### src/rtl/lmc_pkg.sv
// Shared lane-management constants and the deskew controller state encoding.
package lmc_pkg;

  localparam int LANES   = 16;
  localparam int DELAY_W = 4;

  typedef enum logic [2:0] {
    ST_IDLE    = 3'd0,
    ST_SEARCH  = 3'd1,
    ST_MEASURE = 3'd2,
    ST_COMPUTE = 3'd3,
    ST_LOCKED  = 3'd4,
    ST_ERROR   = 3'd5
  } deskew_state_e;

endpackage

### src/rtl/deskew_ctrl_if.sv
// Link-side signal bundle of the deskew controller: lane markers in, per-lane delays out.
interface deskew_ctrl_if #(
    parameter int LANES = lmc_pkg::LANES
);
    logic [2:0]                         GEN;
    logic [4:0]                         LANESNUMBER;
    logic                               startDeskew;
    logic [LANES-1:0]                   laneValid;
    logic [LANES-1:0]                   laneMarker;
    logic [lmc_pkg::DELAY_W*LANES-1:0]  laneDelay;
    logic                               deskewLocked;
    logic                               deskewError;
    logic [2:0]                         deskewState;

    modport master (
        output GEN, LANESNUMBER, startDeskew, laneValid, laneMarker,
        input  laneDelay, deskewLocked, deskewError, deskewState
    );

    modport slave (
        input  GEN, LANESNUMBER, startDeskew, laneValid, laneMarker,
        output laneDelay, deskewLocked, deskewError, deskewState
    );
endinterface

### src/rtl/deskew_lane_tracker.sv
// Holds the first marker arrival time of one lane for the current measurement.
module deskew_lane_tracker
    import lmc_pkg::*;
(
    input  logic               clk,
    input  logic               reset,
    input  logic               clear,
    input  logic               capture,
    input  logic [DELAY_W-1:0] stamp,
    output logic               recorded,
    output logic [DELAY_W-1:0] arrival
);

    // NOTE: sequential state uses non-blocking assignments so every flop samples pre-edge values.
    always_ff @(posedge clk) begin
        if (reset || clear) begin
            recorded <= 1'b0;
            arrival  <= '0;
        end else if (capture && !recorded) begin
            recorded <= 1'b1;
            arrival  <= stamp;
        end
    end

endmodule

### src/rtl/deskew_ctrl.sv
// Measures inter-lane marker skew after a start request and publishes per-lane delays.
module deskew_ctrl #(
    parameter int MAX_SKEW = 15,
    parameter int LANES    = lmc_pkg::LANES
) (
    input  logic         clk,
    input  logic         reset,
    deskew_ctrl_if.slave bus
);
    import lmc_pkg::*;

    localparam logic [4:0] MAX_CNT = 5'(MAX_SKEW);

    deskew_state_e state, state_nx;

    logic [2:0]               gen_q;
    logic [4:0]               lanes_q;
    logic [4:0]               skew_cnt, cnt_value;
    logic [LANES-1:0]         active, counted, recorded, capture;
    logic [DELAY_W-1:0]       arrival [LANES];
    logic [DELAY_W-1:0]       stamp, max_arrival;
    logic [DELAY_W*LANES-1:0] delay_q, delay_nx;
    logic                     cfg_ok, cfg_changed, all_seen, overrun, capture_ok, clear_arr;

    assign cfg_ok      = (bus.LANESNUMBER != 5'd0) && (bus.LANESNUMBER <= 5'(LANES));
    assign cfg_changed = (bus.GEN != gen_q) || (bus.LANESNUMBER != lanes_q);
    assign counted     = bus.laneMarker & bus.laneValid & active;
    assign cnt_value   = skew_cnt + 5'd1;
    assign overrun     = (state == ST_MEASURE) && (cnt_value > MAX_CNT);
    assign all_seen    = ((recorded | counted) & active) == active;
    assign stamp       = (state == ST_MEASURE) ? cnt_value[DELAY_W-1:0] : '0;
    // A lane past the skew budget must not be stamped; the measurement fails instead.
    assign capture_ok  = (state == ST_SEARCH) || ((state == ST_MEASURE) && !overrun);
    assign capture     = counted & {LANES{capture_ok}};
    assign clear_arr   = (state_nx == ST_SEARCH) && (state != ST_SEARCH);

    for (genvar g = 0; g < LANES; g++) begin : g_lane
        assign active[g] = 5'(g) < bus.LANESNUMBER;

        deskew_lane_tracker u_tracker (
            .clk      (clk),
            .reset    (reset),
            .clear    (clear_arr),
            .capture  (capture[g]),
            .stamp    (stamp),
            .recorded (recorded[g]),
            .arrival  (arrival[g])
        );
    end

    // NOTE: every output of this block is assigned a default first, so no latch can be inferred.
    always_comb begin
        state_nx = state;
        unique case (state)
            ST_IDLE:    if (bus.startDeskew) state_nx = cfg_ok ? ST_SEARCH : ST_ERROR;
            ST_SEARCH: begin
                if (cfg_changed)   state_nx = ST_IDLE;
                else if (|counted) state_nx = all_seen ? ST_COMPUTE : ST_MEASURE;
            end
            ST_MEASURE: begin
                if (cfg_changed)   state_nx = ST_IDLE;
                else if (overrun)  state_nx = ST_ERROR;
                else if (all_seen) state_nx = ST_COMPUTE;
            end
            ST_COMPUTE: state_nx = ST_LOCKED;
            ST_LOCKED: begin
                if (bus.startDeskew) state_nx = cfg_ok ? ST_SEARCH : ST_ERROR;
                else if (cfg_changed) state_nx = ST_IDLE;
            end
            ST_ERROR:   if (bus.startDeskew) state_nx = cfg_ok ? ST_SEARCH : ST_ERROR;
            default:    state_nx = ST_IDLE;
        endcase
    end

    // NOTE: blocking assignments here let max_arrival accumulate across loop iterations.
    always_comb begin
        max_arrival = '0;
        for (int i = 0; i < LANES; i++)
            if (active[i] && (arrival[i] > max_arrival)) max_arrival = arrival[i];

        delay_nx = delay_q;
        if (state == ST_COMPUTE) begin
            for (int i = 0; i < LANES; i++)
                delay_nx[DELAY_W*i +: DELAY_W] = active[i] ? (max_arrival - arrival[i]) : '0;
        end else if ((state == ST_LOCKED) && (state_nx == ST_IDLE)) begin
            delay_nx = '0;
        end
    end

    always_ff @(posedge clk) begin
        if (reset) begin
            state    <= ST_IDLE;
            skew_cnt <= '0;
            delay_q  <= '0;
            gen_q    <= '0;
            lanes_q  <= '0;
        end else begin
            state    <= state_nx;
            skew_cnt <= (state == ST_MEASURE) ? cnt_value : 5'd0;
            delay_q  <= delay_nx;
            if (clear_arr) begin
                gen_q   <= bus.GEN;
                lanes_q <= bus.LANESNUMBER;
            end
        end
    end

    assign bus.laneDelay    = delay_q;
    assign bus.deskewLocked = (state == ST_LOCKED);
    assign bus.deskewError  = (state == ST_ERROR);
    assign bus.deskewState  = state;

endmodule

### src/flat_wrapper.sv
// flat-port wrapper written by rule: the top's interface ports become plain ports
module deskew_ctrl_flat import lmc_pkg::*;
#(
    parameter int MAX_SKEW = 15,
    parameter int LANES    = lmc_pkg::LANES
)
  (clk, reset, bus_GEN, bus_LANESNUMBER, bus_startDeskew, bus_laneValid, bus_laneMarker, bus_laneDelay, bus_deskewLocked, bus_deskewError, bus_deskewState);
  deskew_ctrl_if #(.LANES(LANES)) bus_i ();
  input  logic clk;
  input  logic reset;
  input wire logic [$bits(bus_i.GEN)-1:0] bus_GEN;
  input wire logic [$bits(bus_i.LANESNUMBER)-1:0] bus_LANESNUMBER;
  input wire logic [$bits(bus_i.startDeskew)-1:0] bus_startDeskew;
  input wire logic [$bits(bus_i.laneValid)-1:0] bus_laneValid;
  input wire logic [$bits(bus_i.laneMarker)-1:0] bus_laneMarker;
  output wire logic [$bits(bus_i.laneDelay)-1:0] bus_laneDelay;
  output wire logic [$bits(bus_i.deskewLocked)-1:0] bus_deskewLocked;
  output wire logic [$bits(bus_i.deskewError)-1:0] bus_deskewError;
  output wire logic [$bits(bus_i.deskewState)-1:0] bus_deskewState;
  assign bus_i.GEN = bus_GEN;
  assign bus_i.LANESNUMBER = bus_LANESNUMBER;
  assign bus_i.startDeskew = bus_startDeskew;
  assign bus_i.laneValid = bus_laneValid;
  assign bus_i.laneMarker = bus_laneMarker;
  assign bus_laneDelay = bus_i.laneDelay;
  assign bus_deskewLocked = bus_i.deskewLocked;
  assign bus_deskewError = bus_i.deskewError;
  assign bus_deskewState = bus_i.deskewState;
  deskew_ctrl #(.MAX_SKEW(MAX_SKEW), .LANES(LANES)) u_core (.clk(clk), .reset(reset), .bus(bus_i));
endmodule
### config.mk
export PLATFORM = ihp-sg13g2
export DESIGN_NAME = deskew_ctrl_flat
export DESIGN_NICKNAME = d
export VERILOG_FILES = /design/src/rtl/lmc_pkg.sv /design/src/rtl/deskew_ctrl_if.sv /design/src/rtl/deskew_lane_tracker.sv /design/src/rtl/deskew_ctrl.sv /design/src/flat_wrapper.sv
export SDC_FILE = /design/constraint.sdc
export NUM_CORES = 1
export LEC_CHECK = 0
export ABC_AREA = 1
export BUFFER_PORTS_ARGS = -buffer_cell sg13g2_buf_4
export CORE_MARGIN = 20
export CORE_UTILIZATION = 30
export CTS_CLUSTER_DIAMETER = 80
export DETAILED_ROUTE_END_ITERATION = 8
export SLEW_MARGIN = 0
export SYNTH_ARGS = -nofsm -noshare
export SYNTH_HDL_FRONTEND = slang
export SYNTH_SLANG_ARGS = --single-unit
### constraint.sdc
create_clock -name clk -period 14.6 [get_ports clk]
set_input_delay 1.46 -clock clk [delete_from_list [all_inputs] [get_ports clk]]
set_output_delay 1.46 -clock clk [all_outputs]
set_load 0.05 [all_outputs]
==> run metrics, run 1 <==
DIE AREA 90,170 um2; Int Power between 1 and 1.5 mW; DRC violations left 0; CP max stage cell nand3_1; Worst R2R Path Depth 108; final setup TNS 0 ns; failing checks fanout limit; die height 300.3 um; Net Sw Power 0.3979 mW; Cells after Synth 1,619; tapcell count 0; top-area cell type share of the netlist area 38.57%; CTS resizes 0; XOR/XNOR share of the synthesized area 1.357%; Tmin final 9.749 ns; die width 300.3 um; Routed Metal3 length 21.95 mm; YS warnings 1; setup ws final 4.851 ns; layout cell share with drive strength beyond 1 between 10% and 20%; CTS Buffer Depth 3; Layout area overhead 19.78%; Synth area leader dfrbpq_1; wire per inst 27.03 um; vias in the first global route around 11,000; GP Congestion roughly 0.49; Slew headroom 82.86%; Hold Vio Cnt, Final 0; Power per Cell Area 59.23 nW/um2; Setup crit end kind flip-flop; max-fanout violation count 1; HP Class flip-flop to flip-flop; WP buf/inv 3; worst path required time 14.85 ns; IO Port Bufs 111; Setup-failing EPs final 0; CP peak stage delay 0.39 ns; Compound-Gate Fraction of Synth Area 12.84%; H-tree depth 5; ys flop type dfrbpq_1; largest net degree at the start of global routing 17; Diodes inserted 0; Routed Antenna Nets 0; mux share of post-synthesis cell area 0%; most frequent CP cell nand2_2; final wirelength 52.59 mm; Placeable Area approximately 67,000 um2; total gr overflow 0; simple-gate share of the synthesized area 39.04%; final hold slack 0.2943 ns; via count 11,440; Tcrit/Tclk final 66.78%; wl on Metal2 ~28 mm; hpwl dp roughly 43 mm; Cells after DPL 1,897; pre-CTS setup slack 4.640 ns; Reg2Reg Launch Point u_core.g_lane[1].u_tracker.arrival[2]; sequential power share 42.2%; post-DR vias/cell 5.879; Netlist Area Pre-Place just over 20,000 um2; FF-to-FF setup slack 6.34 ns; antenna violations before repair 0; First-pass DRT Iterations 4; total track usage 7.684%; Synth area leaders dfrbpq_1 39%, nand2_1 12%, nand3_1 7.9%; combinational share of power 24.2%; Hold EP u_core.gen_q[1]; sequential area share after synthesis 38.57%; slew of the pin with the lowest slew margin 0.4299 ns; CP top delay family simple AND/OR/NAND/NOR gates; # hold bufs at CTS 0; CTS tree done; main combinational cell family by area after synthesis simple AND/OR/NAND/NOR gates; max-cap viol count 0; R2R Path End u_core.bus.laneDelay[47]; FF+latch count, synth 160; Sink Count 160; first-pass GRT wire length slightly below 80 mm; Initial Util 30.45%; Stages on worst setup path roughly 110; RSZ-0062 raised after global routing false; Worst setup SP type input pin; Fmax roughly 100 MHz; hold wc startpoint u_core.gen_q[1]; Clock Skew around 0.0073 ns; status complete, but fails checks; Setup Crit Path Kind input pin to flip-flop; CTS clock-pin slew for the worst setup and hold paths around 0.030 ns; Max Slew Vio Count 0; Yosys cell types 33; sw frac between 20% and 30%; Worst-Skew Late Latency 0.38 ns; Max VDD drop 0.004518 V; Metal4 WL approximately 3 mm; fin nets 1,991; Worst Path Arrival about 10 ns; CP max FO 7; initial drt markers 702; num rows 68; worst hold path stage count 2; CTS Buf Count 49; # IOs about 110; CTS root buf buf_8; syn_area_per_cell 12.55 um2; Leak 2766 nW; final std cells w/o fill a little under 2,000; power share of the clock group 33.6%; Setup Fix Bufs, Post-CTS 0
metrics by stage:
step | utilization [%] | power [mW] | area, um2
2_1_floorplan | - | 0.8820 | 21480
3_3_place_gp | 34.22 | 0.9471 | 22840
3_5_place_dp | 34.22 | 0.9577 | 22840
4_1_cts | 36.47 | 1.443 | 24340
5_1_grt | 36.47 | 1.505 | 24340
6_report | 36.47 | 1.442 | 24340
flip-flops by register name, indices dropped and copies added (netlist names):
name,flops
u_core.g_lane.u_tracker.recorded,16
u_core.gen_q,3
u_core.bus.laneDelay,64
u_core.bus.deskewState,3
u_core.lanes_q,5
u_core.g_lane.u_tracker.arrival,64
u_core.skew_cnt,5
cells in the final DEF (no fill, tap or decap), types with 81 or more instances in the layout:
cell type / netlist / routed
a21oi_1: 161 / 161
buf_1: 37 / 81
o21ai_1: 103 / 103
nand2_1: 326 / 326
nand2_2: 130 / 130
nor2_1: 160 / 160
buf_4: 13 / 111
inv_1: 146 / 146
nand3_1: 177 / 177
tiehi: 1 / 160
dfrbpq_1: 160 / 160
worst max-delay path by stage:
stage                       start                  endpoint  slack (ns)
2_1_floorplan  bus_LANESNUMBER[3]  u_core.bus.laneDelay[30]        6.52
3_3_place_gp   bus_LANESNUMBER[3]  u_core.bus.laneDelay[28]        5.22
3_5_place_dp   bus_LANESNUMBER[3]  u_core.bus.laneDelay[27]        4.64
4_1_cts        bus_LANESNUMBER[3]  u_core.bus.laneDelay[47]        5.05
5_1_grt        bus_LANESNUMBER[3]  u_core.bus.laneDelay[47]        3.94
6_report       bus_LANESNUMBER[3]  u_core.bus.laneDelay[47]        4.85
Yosys cell counts, types with 2 or more instances:
cell,count
nor2_1,160
a221oi_1,2
and3_1,7
buf_2,3
buf_1,37
nand2b_1,52
nand4_1,6
and2_1,2
nor2b_2,2
xor2_1,7
nand2_1,326
a21oi_2,3
nor4_1,2
a21oi_1,161
a22oi_1,13
nor2_2,18
dfrbpq_1,160
buf_4,13
inv_1,146
dlygate4sd2_1,12
nor3_1,13
nor2b_1,34
nand3b_1,5
nand3_1,177
o21ai_1,103
xnor2_1,12
inv_2,2
nand2_2,130
buf_8,7
tightest hold or removal path: stages (launching register included):
cell and delay [ns]:
dfrbpq_1 0.18, inv_1 0.03, a21oi_1 0.05
power by group through the flow:
| stage | Combinational [mW] | Clock (mW) | Sequential (mW) |
|---|---|---|---|
| floorplan | 0.270 | 0 | 0.612 |
| global placement | 0.334 | 0 | 0.613 |
| detailed placement | 0.344 | 0 | 0.613 |
| CTS | 0.345 | 0.490 | 0.608 |
| global route | 0.387 | 0.510 | 0.608 |
| finish | 0.350 | 0.484 | 0.608 |
kinds of logic after synthesis:
group                  Yosys count
buffers and inverters          222
XOR/XNOR                        19
AND/OR/NAND/NOR                935
AO/OA/AOI/OAI                  282
other                            1
flip-flops                     160
area by class of cell:
type | count | area (um2)
flip-flops and latches | 160 | 7838
clock buffers | 49 | 1504
fillers | 4381 | 42410
tie cells | 160 | 1161
inverters | 149 | 820.1
repair buffers | 192 | 2199
multi-input cells | 1236 | 10820
layer usage:
metal,GRT usage [%],share of wire [%],vias up
Metal5,0,0,-
Metal4,0.5341,5.8,0
Metal3,11.62,42,385
Metal2,19.45,52,5196
Metal1,-,-,5859
No activity file was read; power rests on OpenSTA's default activity.
==> run 2, diff against run 1 <==
- clock period: 14.6 -> 9.9 ns (I/O delays scaled with it)
==> run 2 against run 1 <==
The flow still finishes with violations (fanout limit). Via count grew 0.76%. Wire length shrank 0.11%. Sequential cell count is the same. Sequential power grew 48%. Combinational power grew 49%. Largest cell class unchanged. Largest power group unchanged.
==> run metrics, run 2 (synthesis results as in run 1) <==
CTS Buffer Depth 3 (unchanged); initial drt markers 744 (+6.0%); DRC violations left 0 (unchanged); die height 300.3 um (unchanged); Tmin final 9.117 ns; Setup Crit Path Kind input pin to flip-flop; via count 11,530 (+0.76%); crit path launch bus_LANESNUMBER[3]; Fmax 109.7 MHz; fin nets 2,000 (+0.45%); CP peak stage delay 0.35 ns (-0.04 ns); # IOs 112 (unchanged); Final Cell Area 24,430 um2 (+0.36%); most common cell after layout, fill and taps aside nand2_1; first-pass GRT wire length 78.68 mm (-0.67%); Setup-failing EPs final 0 (unchanged); total track usage 7.657% (-0.027 points); Worst-Skew Late Latency 0.39 ns (about the same); DR top layer Metal5; IO Port Bufs 111 (unchanged); Worst R2R Path Depth 109 (+0.93%); max-fanout violation count 1 (unchanged); Max VDD drop 0.003795 V (-16%); slew of the pin with the lowest slew margin 0.4428 ns (+0.01293 ns); Tot Pwr 2.129 mW (+48%); CTS tree done; GP Congestion 0.4933 (+0.20%); largest net degree at the start of global routing 17 (unchanged); Setup crit end kind flip-flop; Clock Skew 0.008716 ns (+0.001393 ns); die width 300.3 um (unchanged); CTS root buf buf_8; RSZ-0062 raised after global routing false; First-pass DRT Iterations 5 (+1); worst path required time 10.16 ns (-4.69 ns); most frequent CP cell nand2_2; total gr overflow 0 (unchanged); wl on Metal2 27.69 mm (+0.32%); vias in the first global route 11,040 (-1.3%); post-DR vias/cell 5.896 (+0.30%); CTS clock-pin slew for the worst setup and hold paths 0.03 ns (about the same); Tcrit/Tclk final 92.09%; status complete, but fails checks; Metal4 WL 2.878 mm (-5.3%); H-tree depth 5 (unchanged); Reg2Reg Launch Point u_core.g_lane[1].u_tracker.arrival[2]; Slew headroom 82.34% (-0.52 points); layout cell share with drive strength beyond 1 16.47% (+0.23 points); CTS Buf Count 49 (unchanged); # hold bufs at CTS 0 (unchanged); hold wc startpoint u_core.gen_q[1]; worst hold path stage count 2 (unchanged); Diodes inserted 0 (unchanged); DIE AREA 90,170 um2 (unchanged); Worst Path Arrival 9.37 ns (-0.63 ns); CP max stage cell buf_1; antenna violations before repair 0 (unchanged); post-route core utilization 36.60% (+0.13 points); Leak 2754 nW (-0.43%); most frequent cells in the layout 326 x nand2_1, 177 x nand3_1, 161 x a21oi_1; Placeable Area 66,750 um2 (unchanged); Worst setup SP type input pin; num rows 68 (unchanged); Layout area overhead 20.20%; max-cap viol count 0 (unchanged); tapcell count 0 (unchanged); Routed Antenna Nets 0 (unchanged); wire per inst 26.87 um (-0.57%); Initial Util 30.45% (unchanged); Sink Count 160 (unchanged); Cells after DPL 1,898 (+0.053%); Hold Vio Cnt, Final 0 (unchanged); final wirelength 52.53 mm (-0.11%); CP max FO 8 (+1); final setup TNS 0 ns (unchanged); Power per Cell Area 87.14 nW/um2 (+47%); final std cells w/o fill 1,955 (+0.46%); Max Slew Vio Count 0 (unchanged); failing checks fanout limit; Routed Metal3 length 21.95 mm (about the same); HP Class flip-flop to flip-flop; hpwl dp 42.60 mm (-0.23%); dpl cell area 22,850 um2 (about the same)
run 2: final cells by class:
class                      count  area, um2
clock buffer                  49       1504
fill                        4411      42320
inverter                     149      820.1
sequential                   160       7838
tie                          160       1161
timing repair buffer         201       2286
multi-input combinational   1236      10820
run 2: repair_timing:
action	CTS	global route
setup buffers	0	8
resized for setup	0	4
setup endpoints to repair	0	32
run 2: power by group:
| part | internal, mW | total, mW | switching, mW |
|---|---|---|---|
| Combinational | 0.168 | 0.521 | 0.353 |
| Sequential | 0.890 | 0.897 | 0.00664 |
| Clock | 0.480 | 0.711 | 0.229 |
| Total | 1.54 | 2.13 | 0.588 |
run 2: final timing paths:
kind	end	slack [ns]
max	u_core.bus.laneDelay[58]	0.78
max reg2reg	u_core.bus.laneDelay[58]	1.67
min reg2reg	u_core.gen_q[1]	0.30
min	u_core.gen_q[1]	0.30
run 2: through the flow:
step           hold slack, ns  setup WS, ns
2_1_floorplan          0.2754         2.291
3_3_place_gp           0.2863        0.9502
3_5_place_dp           0.2911        0.3556
4_1_cts                0.2985        0.7841
5_1_grt                0.3187       0.02763
6_report               0.2953        0.7828
run 2: worst max-delay path: cells and delay by family:
kind,cells,cell delay [ns]
XOR/XNOR,1,0.11
AND/OR/NAND/NOR,102,7.29
AO/OA/AOI/OAI,3,0.30
buffers and inverters,4,0.65
run 2: metal layers:
metal   GRT usage [%]  up-vias
Metal4         0.1049        4
Metal1              -     5871
Metal2          19.81     5212
Metal3          11.58      440
Metal5              0        -
